## config.mk

```make
export PLATFORM = asap7
export DESIGN_NAME = rf_sequencer
export DESIGN_NICKNAME = d
export VERILOG_FILES = /design/src/rtl/rf_sequencer.sv
export SDC_FILE = /design/constraint.sdc
export NUM_CORES = 1
export LEC_CHECK = 0
export ABC_AREA = 1
export BUFFER_PORTS_ARGS = -buffer_cell BUFx4_ASAP7_75t_R
export CAP_MARGIN = 5
export CORE_AREA = 1 1 11.2 11.4
export CORNER = BC
export DETAILED_ROUTE_END_ITERATION = 6
export DIE_AREA = 0 0 12.2 12.4
export PLACE_DENSITY = 0.76
export SETUP_SLACK_MARGIN = 2.0
export SLEW_MARGIN = 15
export SYNTH_ARGS = -nofsm -noshare
export SYNTH_HDL_FRONTEND = slang
export SYNTH_SLANG_ARGS = --single-unit
```

## constraint.sdc

```tcl
# times in ps, capacitances in fF
create_clock -name clk -period 290 [get_ports clk]
set_input_delay 14.5 -clock clk [delete_from_list [all_inputs] [get_ports clk]]
set_output_delay 14.5 -clock clk [all_outputs]
set_load 1 [all_outputs]
```

## src/rtl/rf_sequencer.sv

```systemverilog
// rf_sequencer: drives a 2-read / 1-write register file with one command at a time.
// A command walks IDLE -> READ -> EXEC -> WRITE.
// Every register-file facing output is registered.
// Each output is loaded on the edge that enters the state where it is valid.
module rf_sequencer #(
  parameter int WIDTH = 8
) (
  input  logic             clk,
  input  logic             rst,
  input  logic             cmd_valid,
  output logic             cmd_ready,
  input  logic [2:0]       cmd_op,
  input  logic [2:0]       cmd_rd,
  input  logic [2:0]       cmd_rs1,
  input  logic [2:0]       cmd_rs2,
  input  logic [WIDTH-1:0] cmd_imm,
  output logic [2:0]       ra1,
  output logic [2:0]       ra2,
  input  logic [WIDTH-1:0] rd1,
  input  logic [WIDTH-1:0] rd2,
  output logic [2:0]       wa3,
  output logic [WIDTH-1:0] wd3,
  output logic             we3,
  output logic             done,
  output logic [WIDTH-1:0] result,
  output logic             carry,
  output logic             zero
);

  typedef enum logic [1:0] {
    ST_IDLE  = 2'd0,
    ST_READ  = 2'd1,
    ST_EXEC  = 2'd2,
    ST_WRITE = 2'd3
  } state_t;

  localparam logic [2:0] OP_ADD = 3'b000;
  localparam logic [2:0] OP_SUB = 3'b001;
  localparam logic [2:0] OP_AND = 3'b010;
  localparam logic [2:0] OP_OR  = 3'b011;
  localparam logic [2:0] OP_XOR = 3'b100;
  localparam logic [2:0] OP_SLT = 3'b101;
  localparam logic [2:0] OP_LI  = 3'b110;
  localparam logic [2:0] OP_MOV = 3'b111;

  state_t           state_r;
  state_t           next_state_s;
  logic             handshake_s;

  // latched command fields
  logic [2:0]       op_r;
  logic [2:0]       rd_r;
  logic [WIDTH-1:0] imm_r;

  // captured operands
  logic [WIDTH-1:0] opa_r;
  logic [WIDTH-1:0] opb_r;

  // ALU combinational results
  logic [WIDTH-1:0] alu_result_s;
  logic             alu_carry_s;
  logic [WIDTH:0]   sum_s;
  logic [WIDTH:0]   diff_s;

  // registered outputs
  logic             ready_r;
  logic [2:0]       ra1_r;
  logic [2:0]       ra2_r;
  logic [2:0]       wa3_r;
  logic [WIDTH-1:0] wd3_r;
  logic             we3_r;
  logic             done_r;
  logic [WIDTH-1:0] result_r;
  logic             carry_r;
  logic             zero_r;

  // ready is masked by rst so no handshake can ever occur while reset is held
  assign cmd_ready   = ready_r & ~rst;
  assign handshake_s = cmd_valid & cmd_ready;

  assign ra1    = ra1_r;
  assign ra2    = ra2_r;
  assign wa3    = wa3_r;
  assign wd3    = wd3_r;
  assign we3    = we3_r;
  assign done   = done_r;
  assign result = result_r;
  assign carry  = carry_r;
  assign zero   = zero_r;

  // Next-state logic: only IDLE waits; every other state lasts exactly one cycle
  always_comb begin
    next_state_s = state_r;
    case (state_r)
      ST_IDLE: begin
        if (handshake_s) begin
          next_state_s = ST_READ;
        end else begin
          next_state_s = ST_IDLE;
        end
      end
      ST_READ:  next_state_s = ST_EXEC;
      ST_EXEC:  next_state_s = ST_WRITE;
      ST_WRITE: next_state_s = ST_IDLE;
      default:  next_state_s = ST_IDLE;
    endcase
  end

  // State register; reset drops any in-flight command
  always_ff @(posedge clk) begin
    if (rst) begin
      state_r <= ST_IDLE;
    end else begin
      state_r <= next_state_s;
    end
  end

  // Command latch: fields are sampled only on the handshake edge
  always_ff @(posedge clk) begin
    if (rst) begin
      op_r  <= 3'd0;
      rd_r  <= 3'd0;
      imm_r <= {WIDTH{1'b0}};
    end else if (handshake_s) begin
      op_r  <= cmd_op;
      rd_r  <= cmd_rd;
      imm_r <= cmd_imm;
    end else begin
      op_r  <= op_r;
      rd_r  <= rd_r;
      imm_r <= imm_r;
    end
  end

  // Operand capture at the end of READ; register-file read data is combinational
  always_ff @(posedge clk) begin
    if (rst) begin
      opa_r <= {WIDTH{1'b0}};
      opb_r <= {WIDTH{1'b0}};
    end else if (state_r == ST_READ) begin
      opa_r <= rd1;
      opb_r <= rd2;
    end else begin
      opa_r <= opa_r;
      opb_r <= opb_r;
    end
  end

  assign sum_s  = {1'b0, opa_r} + {1'b0, opb_r};
  assign diff_s = {1'b0, opa_r} - {1'b0, opb_r};

  // ALU: modulo-2^WIDTH arithmetic; carry is ADD carry-out or SUB borrow
  always_comb begin
    alu_result_s = {WIDTH{1'b0}};
    alu_carry_s  = 1'b0;
    case (op_r)
      OP_ADD: begin
        alu_result_s = sum_s[WIDTH-1:0];
        alu_carry_s  = sum_s[WIDTH];
      end
      OP_SUB: begin
        alu_result_s = diff_s[WIDTH-1:0];
        alu_carry_s  = diff_s[WIDTH];
      end
      OP_AND: alu_result_s = opa_r & opb_r;
      OP_OR:  alu_result_s = opa_r | opb_r;
      OP_XOR: alu_result_s = opa_r ^ opb_r;
      OP_SLT: begin
        if ($signed(opa_r) < $signed(opb_r)) begin
          alu_result_s = {{(WIDTH-1){1'b0}}, 1'b1};
        end else begin
          alu_result_s = {WIDTH{1'b0}};
        end
      end
      OP_LI:  alu_result_s = imm_r;
      OP_MOV: alu_result_s = opa_r;
      default: begin
        alu_result_s = {WIDTH{1'b0}};
        alu_carry_s  = 1'b0;
      end
    endcase
  end

  // Result and flags are loaded every EXEC and held until the next one
  always_ff @(posedge clk) begin
    if (rst) begin
      result_r <= {WIDTH{1'b0}};
      carry_r  <= 1'b0;
      zero_r   <= 1'b0;
    end else if (state_r == ST_EXEC) begin
      result_r <= alu_result_s;
      carry_r  <= alu_carry_s;
      zero_r   <= (alu_result_s == {WIDTH{1'b0}});
    end else begin
      result_r <= result_r;
      carry_r  <= carry_r;
      zero_r   <= zero_r;
    end
  end

  // Handshake and read-port outputs, loaded for the state being entered
  always_ff @(posedge clk) begin
    if (rst) begin
      ready_r <= 1'b0;
      ra1_r   <= 3'd0;
      ra2_r   <= 3'd0;
    end else if (next_state_s == ST_READ) begin
      ready_r <= 1'b0;
      ra1_r   <= cmd_rs1;
      ra2_r   <= cmd_rs2;
    end else begin
      ready_r <= (next_state_s == ST_IDLE);
      ra1_r   <= 3'd0;
      ra2_r   <= 3'd0;
    end
  end

  // Write-port outputs and done, valid only during WRITE; register 0 is never written
  always_ff @(posedge clk) begin
    if (rst) begin
      wa3_r  <= 3'd0;
      wd3_r  <= {WIDTH{1'b0}};
      we3_r  <= 1'b0;
      done_r <= 1'b0;
    end else if (next_state_s == ST_WRITE) begin
      wa3_r  <= rd_r;
      wd3_r  <= alu_result_s;
      we3_r  <= (rd_r != 3'd0);
      done_r <= 1'b1;
    end else begin
      wa3_r  <= 3'd0;
      wd3_r  <= {WIDTH{1'b0}};
      we3_r  <= 1'b0;
      done_r <= 1'b0;
    end
  end

endmodule
```

==> metrics.cfg, run 1 <==
[clock_tree]
clockRootBuffer = BUFx2
cts_tree = done
cts_buffers = 9
h-tree-depth = 3
cts.sinks = 62
clock_path_buffers = 2
clk_latency_ps = 47
clkSlewWorstSetupHoldPaths_ps = 28

[global_route]
grt_usage_pct = 8.523
gr-total-overflow = 0
grt_pass1_vias = 3737
grt_max_degree = 36
grt_pass1_wl_mm = 1.663

[floorplan]
die_y_um = 12.40
initial_utilization_pct = 49.06
die-width_um = 12.20
ios = 69
dieArea_sq_um = 151.3
coreArea_sq_um = 104.2
row_count = 38

[synth]
synth.avg_cell_area_sq_um = 0.1223
yosys.area_share.simple_pct = 27.53
syn-num-nets = 462
synth_cell_types = 36
yosysTopAreaCell = DFFHQNx1
yosysWarnings = 1
ys.flop_type = DFFHQNx1
syn_inst = 418
ys_seq_area_share_pct = 35.38
synth_comb_area_leader = simple AND/OR/NAND/NOR gates
synth_compound_area_share_pct = 21.85
ys_async_sr_fraction_pct = 0
synth-xor-area-share_pct = 2.539
synth_fa_ha_area_share_pct = 2.767
ys_ff_latch = 62
syn_area_sq_um = 51.10
synth.area.top_cells = DFFHQNx1, OA21x2, NOR2x1, INVx1, AO21x1
synth.top_cell.area_share_pct = 35.38

[cells_and_area]
layout-drive-gt1-share_pct = 47.33
area_growth_pct = 34.18
final_util_pct = 65.83
layout.nets = 620
diodes = 0

[pwr]
comb_power_share_pct = 31.8
peakVddDrop_v = 0.008228
p_switching_w = 0.0003211
pwr-share-clk_pct = 31.5
total_power_w = 0.001025
p_int_w = 0.0007034
power_density_nw_per_um2 = 14940
switching_share_pct = 31.34
power.leakage_nw = 46.57
seq_power_share_pct = 36.7

[sta]
setup_violations = 0
finClkSkew_ps = 4.327
finalMaxSlewViolations = 0
tightest_slew_ps = 84.84
max_freq_mhz = 3583
slew-limit-headroom_pct = 73.49
rsz0062_at_grt = true
min_period_ps = 279.1
setup_ws_ps = 10.90
hold_viol = 0
fin_crit_sh_pct = 96.24

[hold_path]
hold_class = input pin to flip-flop

[placement]
place_congestion = 0.5958
io_buffers = 68
dp_hpwl_um = 772.1
place_worst_setup_slack_ps = 5.851

[drt]
drtPass1Iterations = 3
wl_m2_um = 374
dr.max_layer_used = M5
drtIter0Drc = 87
ant_nets = 0
finalWirelength_mm = 1.009
vias = 3879
route.m3.wl_um = 524
drc = 0
routed_via_density = 5.904
wl_per_cell_um = 1.536
dr_wl_m4_um = 81

[critical_path]
arrival_ps = 317
required_ps = 328
endpoint_kind = flip-flop
cp_max_fo = 3
worstSetupPathType = flip-flop to flip-flop
worstSetupStartpointType = flip-flop

[job]
max_cap_viol_count = 0

[run_status]
run_status = complete, no violations

layer usage:
layer	track usage, %	up-vias
M2	17.88	2048
M4	2.395	37
M1	-	1625
M5	2.241	0
M3	18.75	169
M6	0	0
M7	0	-
path summary, 6_finish.rpt:
check                   startpoint                  to  slack (ps)  cells past startpoint
min                            rst  carry$_SDFFE_PP0P_           2                      4
max          opa_r[0]$_SDFFE_PP0P_   zero$_SDFFE_PP0P_          11                     18
min reg2reg   rd_r[2]$_SDFFE_PP0P_   wa3[2]$_SDFF_PP0_          45                      2
max reg2reg  opa_r[0]$_SDFFE_PP0P_   zero$_SDFFE_PP0P_          11                     18
cells by family after synthesis:
group	Yosys count
buf+inv	96
compound gates	105
simple gates	139
fa+ha+maj	8
xor+xnor	8
flops	62
power by group through the flow:
stage,clock (W),combinational [W],sequential (W)
detailed placement,0,0.000299,0.000390
finish,0.000323,0.000325,0.000376
global route,0.000334,0.000339,0.000378
CTS,0.000324,0.000321,0.000376
floorplan,0,0.000243,0.000388
global placement,0,0.000297,0.000389
repair_timing:
| action | CTS | global route |
|---|---|---|
| setup endpoints to repair | 0 | 3 |
| setup buffers | 0 | 2 |
| resized for setup | 0 | 2 |
| hold buffers | 73 | 0 |
| hold endpoints to repair | 37 | 0 |
cell usage after synthesis (5+ instances only):
cell type / instances
OA21x2: 32
NAND2x1: 27
NOR2x1: 37
DFFHQNx1: 62
BUFx2: 8
NOR2x2: 8
AO21x1: 35
AND2x2: 21
AOI21x1: 12
INVx1: 72
NAND2x2: 7
AND3x1: 22
FAx1: 5
OAI21x1: 14
INVx2: 8
NAND3x1: 8
sequential cells by signal (all words and copies together) (netlist names), 2 cells and up:
| name | cells |
|---|---|
| op_r | 3 |
| rd_r | 3 |
| state_r | 2 |
| imm_r | 8 |
| opb_r | 8 |
| result | 8 |
| wd3 | 8 |
| wa3 | 3 |
| ra2 | 3 |
| ra1 | 3 |
| opa_r | 8 |
cell usage in the layout (no fill, tap or decap), types with 5 or more instances in the layout:
cell type	count
AOI21x1	12
DFFHQNx1	61
AO21x1	33
NOR2x2	8
FAx1	5
NAND2x2	7
INVx1	71
BUFx3	18
OAI21x1	14
NOR2x1	37
INVx2	9
AND2x2	21
NAND3x1	8
BUFx4	68
BUFx2	82
OA21x2	32
NAND2x1	27
AND3x1	22
critical path, cell delays in order (launching register included):
cell	delay, ps
DFFHQNx1	45
INVx2	12
NOR2x2	10
MAJx2	22
OAI21x1	11
AO21x2	20
AOI21x1	8
MAJx2	22
FAx1	15
INVx1	11
NAND2x1	10
NOR2x1	12
AOI21x1	13
NAND3x1	11
NOR2x1	10
NAND2x1	9
NOR3x1	10
NAND3x1	8
OAI21x1	9
through the flow:
step / setup TNS (ps) / area, sq um / hold slack (ps) / std cells
floorplan: 0 / 51.13 / 16.65 / 418
global placement: 0 / 60.55 / 34.08 / 566
finish: 0 / 68.57 / 1.829 / 657
CTS: 0 / 68.37 / 0.5108 / 655
detailed placement: 0 / 60.55 / 34.14 / 566
global route: -0.2007 / 68.57 / 0.2774 / 657
layout make-up:
type | instances | area [sq um]
Sequential cell | 62 | 18.09
Inverter | 84 | 3.951
Multi-Input combinational cell | 260 | 27.98
Timing Repair Buffer | 159 | 13.84
Tap cell | 76 | 2.216
Fill cell | 542 | 35.59
Clock inverter | 3 | 0.4957
Clock buffer | 13 | 1.997
Note: power is estimated with default switching activity, not from simulation.
==> run 2: changes to the inputs <==
--- a/config.mk
+++ b/config.mk
@@ -13,6 +13,7 @@
 export DETAILED_ROUTE_END_ITERATION = 6
 export DIE_AREA = 0 0 12.2 12.4
 export PLACE_DENSITY = 0.76
+export RECOVER_POWER = 50
 export SETUP_SLACK_MARGIN = 2.0
 export SLEW_MARGIN = 15
 export SYNTH_ARGS = -nofsm -noshare
==> run 2 against run 1 <==
Compared with the run above:
- clock power hardly changed
- largest power group unchanged
- combinational power about the same
- via count hardly changed
- critical path type unchanged
- clock skew barely moved
==> metrics.cfg, run 2 (synthesis gave the netlist of run 1 again) <==
[sta]
tns_ps = 0  ; unchanged
rsz0062_at_grt = true
hold_viol = 0  ; unchanged
finClkSkew_ps = 4.327  ; -0.00001000 ps
slew-limit-headroom_pct = 73.46  ; about the same
hold_ws_ps = 1.830  ; +0.001160 ps
tightest_slew_ps = 84.92  ; +0.07629 ps
setup_violations = 0  ; unchanged
max_freq_mhz = 3583  ; about the same
finalMaxSlewViolations = 0  ; unchanged
min_period_ps = 279.1  ; +0.006400 ps
fin_crit_sh_pct = 96.24  ; about the same

[clock_tree]
clk_latency_ps = 47  ; about the same
cts_tree = done
clock_path_buffers = 2  ; unchanged
h-tree-depth = 3  ; unchanged
clkSlewWorstSetupHoldPaths_ps = 28  ; about the same
cts.sinks = 62  ; unchanged
clockRootBuffer = BUFx2
cts_buffers = 9  ; unchanged

[cells_and_area]
layout-drive-gt1-share_pct = 47.33  ; unchanged
area_growth_pct = 34.15  ; about the same
final_common_cell = BUFx2
layout_common_cells = BUFx2, INVx1, BUFx4
diodes = 0  ; unchanged
layout.nets = 620  ; unchanged
nFillCells = 543  ; +0.18%

[pwr]
power.leakage_nw = 46.54  ; about the same
peakVddDrop_v = 0.008228  ; about the same
power_density_nw_per_um2 = 14940  ; about the same

[drt]
vias = 3882  ; +0.077%
finalWirelength_mm = 1.009  ; unchanged
drtIter0Drc = 86  ; -1.1%
ant_nets = 0  ; unchanged
drc = 0  ; unchanged
dr.max_layer_used = M5
wl_per_cell_um = 1.536  ; unchanged
routed_via_density = 5.909  ; about the same
route.m3.wl_um = 525  ; +0.19%
wl_m2_um = 375  ; +0.27%
dr_wl_m4_um = 81  ; unchanged
drtPass1Iterations = 3  ; unchanged

[critical_path]
r2r_setup_slack_ps = 11  ; about the same
r2r_start = opa_r[0]$_SDFFE_PP0P_
rr_worst_depth = 18  ; unchanged
cp_max_fo = 3  ; unchanged
r2r_end = zero$_SDFFE_PP0P_
worstSetupStartpointType = flip-flop
cp-startpoint = opa_r[0]$_SDFFE_PP0P_
worstSetupPathType = flip-flop to flip-flop
endpoint_kind = flip-flop
arrival_ps = 317  ; about the same
required_ps = 328  ; about the same

[global_route]
grt_pass1_vias = 3737  ; unchanged
grt_pass1_wl_mm = 1.663  ; unchanged
grt_usage_pct = 8.523  ; unchanged
gr-total-overflow = 0  ; unchanged
grt_max_degree = 36  ; unchanged

[floorplan]
die_y_um = 12.40  ; unchanged
row_count = 38  ; unchanged
ios = 69  ; unchanged
dieArea_sq_um = 151.3  ; unchanged
initial_utilization_pct = 49.06  ; unchanged
die-width_um = 12.20  ; unchanged
coreArea_sq_um = 104.2  ; unchanged

[hold_path]
hold_end = carry$_SDFFE_PP0P_
hold_class = input pin to flip-flop
hp-start = rst
whs_path_depth = 4  ; unchanged

[placement]
place_congestion = 0.5958  ; unchanged
io_buffers = 68  ; unchanged
dp_hpwl_um = 772.1  ; unchanged

[run_status]
run_status = complete, no violations

[job]
max_cap_viol_count = 0  ; unchanged

[run 2: worst max-delay path, cell delays in order, from the launching register on]
cell      delay (ps)
DFFHQNx1          45
INVx2             12
NOR2x2            10
MAJx2             22
OAI21x1           11
AO21x2            20
AOI21x1            8
MAJx2             22
FAx1              15
INVx1             11
NAND2x1           10
NOR2x1            12
AOI21x1           13
NAND3x1           11
NOR2x1            10
NAND2x1            9
NOR3x1            10
NAND3x1            8
OAI21x1            9
[run 2: worst max-delay path by stage]
stage / endpoint
floorplan: zero$_SDFFE_PP0P_
global placement: zero$_SDFFE_PP0P_
detailed placement: zero$_SDFFE_PP0P_
CTS: zero$_SDFFE_PP0P_
global route: zero$_SDFFE_PP0P_
finish: zero$_SDFFE_PP0P_
[run 2: cell type report]
type / instances / area (sq um) / area share (%)
flip-flops and latches: 62 / 18.09 / 26.39
inverters: 84 / 3.951 / 5.764
clock inverters: 3 / 0.4957 / 0.7231
repair buffers: 159 / 13.82 / 20.16
clock buffers: 13 / 1.997 / 2.914
multi-input cells: 260 / 27.98 / 40.81
well taps: 76 / 2.216 / 3.233
[run 2: repair_timing]
action	4_1_cts	5_1_grt
resized for setup	0	2
hold endpoints to repair	37	0
setup buffers	0	2
endpoints found under the setup margin	0	3
hold buffers	73	0
[run 2: metrics by stage]
step                total power, W  area, sq um  setup WS (ps)  cells  utilization, %
floorplan                0.0006315        51.13          2.475    418               -
global placement         0.0006864        60.55          10.78    566           58.13
detailed placement       0.0006888        60.55          5.851    566           58.13
CTS                       0.001022        68.37          4.402    655           65.64
global route              0.001051        68.56        -0.2007    657           65.82
finish                    0.001024        68.56          10.89    657           65.82
[run 2: power by group]
part | internal (W) | switching [W] | leakage, nW
sequential | 0.000355 | 0.0000213 | 10.2
combinational | 0.000161 | 0.000165 | 34.3
clock | 0.000187 | 0.000135 | 1.99
total | 0.000703 | 0.000321 | 46.5
[run 2: metal layers]
metal | vias up | GRT usage [%]
M1 | 1625 | -
M2 | 2049 | 17.88
M3 | 171 | 18.75
M4 | 37 | 2.395
M5 | 0 | 2.241
M6 | 0 | 0
M7 | - | 0
==> run 3: changes to the inputs <==
--- a/config.mk
+++ b/config.mk
@@ -6,7 +6,7 @@
 export NUM_CORES = 1
 export LEC_CHECK = 0
 export ABC_AREA = 1
-export BUFFER_PORTS_ARGS = -buffer_cell BUFx4_ASAP7_75t_R
+export BUFFER_PORTS_ARGS = -buffer_cell BUFx2_ASAP7_75t_R
 export CAP_MARGIN = 5
 export CORE_AREA = 1 1 11.2 11.4
 export CORNER = BC
==> run 3 against run 2 <==
Compared with the run above:
- clock skew grew 0.34 ps
- design area shrank 3.2%
- clock power shrank 20%
- largest cell class unchanged
- power shrank 7.1%
- flip-flop and latch count is the same
- via count grew 0.64%
- register-to-register slack is essentially flat
- global-route usage is essentially flat
- worst setup slack lost 0.93 ps
==> metrics.cfg, run 3 (synthesis gave the netlist of run 1 again) <==
[run_status]
run_status = complete, no violations

[critical_path]
slowest_delay_ps = 51  ; +6 ps
worstSetupPathType = flip-flop to flip-flop
endpoint_kind = flip-flop
required_ps = 326  ; about the same
worstSetupStartpointType = flip-flop
worstPathCellList = NOR2x2, MAJx2, OAI21x1, AO21x2, AOI21x1, MAJx2, FAx1, INVx1, NAND2x1, NOR2x1, AOI21x1, NAND3x1, NOR2x1, NAND2x1, NOR3x1, NAND3x1, OAI21x1
cp_max_fo = 3  ; unchanged
arrival_ps = 317  ; about the same
critPathSlowestCell = DFFHQNx1

[sta]
rsz0062_at_grt = true
finalMaxSlewViolations = 0  ; unchanged
hold_viol = 0  ; unchanged
hold_ws_ps = 2.736  ; +0.9055 ps
finClkSkew_ps = 4.663  ; +0.3356 ps
setup_ws_ps = 9.967  ; -0.9275 ps
max_freq_mhz = 3571  ; -0.33%
tightest_slew_ps = 79.99  ; -4.924 ps
setup_violations = 0  ; unchanged
min_period_ps = 280.0  ; +0.9275 ps
fin_crit_sh_pct = 96.56  ; +0.32 points
tns_ps = 0  ; unchanged
slew-limit-headroom_pct = 75.00  ; +1.5 points

[floorplan]
ios = 69  ; unchanged
row_count = 38  ; unchanged
coreArea_sq_um = 104.2  ; unchanged
initial_utilization_pct = 49.06  ; unchanged
die_y_um = 12.40  ; unchanged
die-width_um = 12.20  ; unchanged
dieArea_sq_um = 151.3  ; unchanged

[drt]
dr_wl_m4_um = 92  ; +14%
finalWirelength_mm = 1.005  ; -0.40%
drtIter0Drc = 90  ; +4.7%
drc = 0  ; unchanged
route.m3.wl_um = 502  ; -4.4%
vias = 3907  ; +0.64%
routed_via_density = 5.884  ; -0.42%
ant_nets = 0  ; unchanged
wl_per_cell_um = 1.514  ; -1.4%
drtPass1Iterations = 3  ; unchanged
wl_m2_um = 386  ; +2.9%

[pwr]
switching_share_pct = 32.76  ; +1.4 points
p_switching_w = 0.0003118  ; -2.9%
peakVddDrop_v = 0.005916  ; -28%
p_int_w = 0.0006399  ; -9.0%
pwr-share-clk_pct = 27.2  ; -4.3 points
power.leakage_nw = 43.84  ; -5.8%
seq_power_share_pct = 39.4  ; +2.6 points
power_density_nw_per_um2 = 14340  ; -4.0%
comb_power_share_pct = 33.4  ; +1.7 points
total_power_w = 0.0009517  ; -7.1%

[global_route]
grt_pass1_vias = 3698  ; -1.0%
grt_max_degree = 36  ; unchanged
gr-total-overflow = 0  ; unchanged
grt_usage_pct = 8.523  ; about the same
grt_pass1_wl_mm = 1.659  ; -0.24%

[cells_and_area]
nFillCells = 537  ; -1.1%
layout-drive-gt1-share_pct = 47.62  ; +0.29 points
layout_common_cells = BUFx2, INVx1, DFFHQNx1
multi_input_area_sq_um = 27.96  ; about the same
layout.nets = 627  ; +1.1%
area_growth_pct = 29.84
final_common_cell = BUFx2
diodes = 0  ; unchanged
final_area_sq_um = 66.35  ; -3.2%
ff_latch_area_sq_um = 18.09  ; unchanged

[placement]
place_congestion = 0.6091  ; +2.2%
dpl_cell_area_sq_um = 58.48  ; -3.4%
io_buffers = 68  ; unchanged
place_worst_setup_slack_ps = 6.542  ; +0.6914 ps
dp_hpwl_um = 780.5  ; +1.1%

[job]
max_cap_viol_count = 0  ; unchanged

[hold_path]
hold_class = input pin to flip-flop

[clock_tree]
clkSlewWorstSetupHoldPaths_ps = 25  ; -3 ps
cts_buffers = 9  ; unchanged
clk_latency_ps = 46  ; about the same
cts_tree = done
cts.sinks = 62  ; unchanged
h-tree-depth = 3  ; unchanged
clockRootBuffer = BUFx2
clock_path_buffers = 2  ; unchanged

[run 3: changes by cell type in the layout (fill, tap and decap cells not counted), sizes merged]
| cell | change |
|---|---|
| BUF | +7 |
| CKINVDC | -1 |
| INV | +1 |
[run 3: worst paths after layout]
path | from | endpoint | slack [ps] | depth (start not counted)
worst max-delay path | opb_r[0]$_SDFFE_PP0P_ | zero$_SDFFE_PP0P_ | 10 | 17
worst min-delay path | cmd_op[0] | op_r[0]$_SDFFE_PP0P_ | 3 | 4
worst max register to register | opb_r[0]$_SDFFE_PP0P_ | zero$_SDFFE_PP0P_ | 10 | 17
worst min register to register | result[4]$_SDFFE_PP0P_ | result[4]$_SDFFE_PP0P_ | 45 | 2
[run 3: power groups by stage]
stage                     Clock, W  Combinational, W  Sequential, W
after floorplan                  0          0.000243       0.000388
after global placement           0          0.000286       0.000388
after detailed placement         0          0.000289       0.000389
after CTS                 0.000262          0.000311       0.000375
after global routing      0.000273          0.000331       0.000377
final                     0.000259          0.000318       0.000375
[run 3: worst max-delay path: cells and delay by family, from the launching register on]
family | cells | cell delay (ps)
adders and majority gates | 3 | 58
buffers and inverters | 1 | 10
AOI/OAI and AO/OA | 5 | 64
and+or+nand+nor | 8 | 85
DFF | 1 | 51
[run 3: layout make-up]
cell class,instances,area share (%)
Clock inverter,3,0.3735
Clock buffer,13,2.351
Timing Repair Buffer,166,18.59
Tap cell,76,3.340
Inverter,84,5.933
Sequential cell,62,27.27
Multi-Input combinational cell,260,42.14
[run 3: per-layer routing]
| metal | part of all wire [%] | global-route usage [%] | up-vias |
|---|---|---|---|
| M1 | - | - | 1640 |
| M2 | 38 | 18.70 | 2047 |
| M3 | 50 | 17.87 | 185 |
| M4 | 9.2 | 2.632 | 35 |
| M5 | 2.5 | 2.214 | 0 |
| M6 | 0 | 0 | 0 |
| M7 | 0 | 0 | - |
[run 3: through the flow]
stage               instances  utilization [%]
floorplan                 418                -
global placement          565            56.15
detailed placement        565            56.15
CTS                       657            63.20
global route              664            63.70
finish                    664            63.70
[run 3: what timing repair did]
item                                   in CTS  in global routing
setup buffers                               0                  2
resized for setup                           0                  1
hold buffers                               76                  5
setup endpoints to repair                   0                  1
endpoints found under the hold margin      38                  5
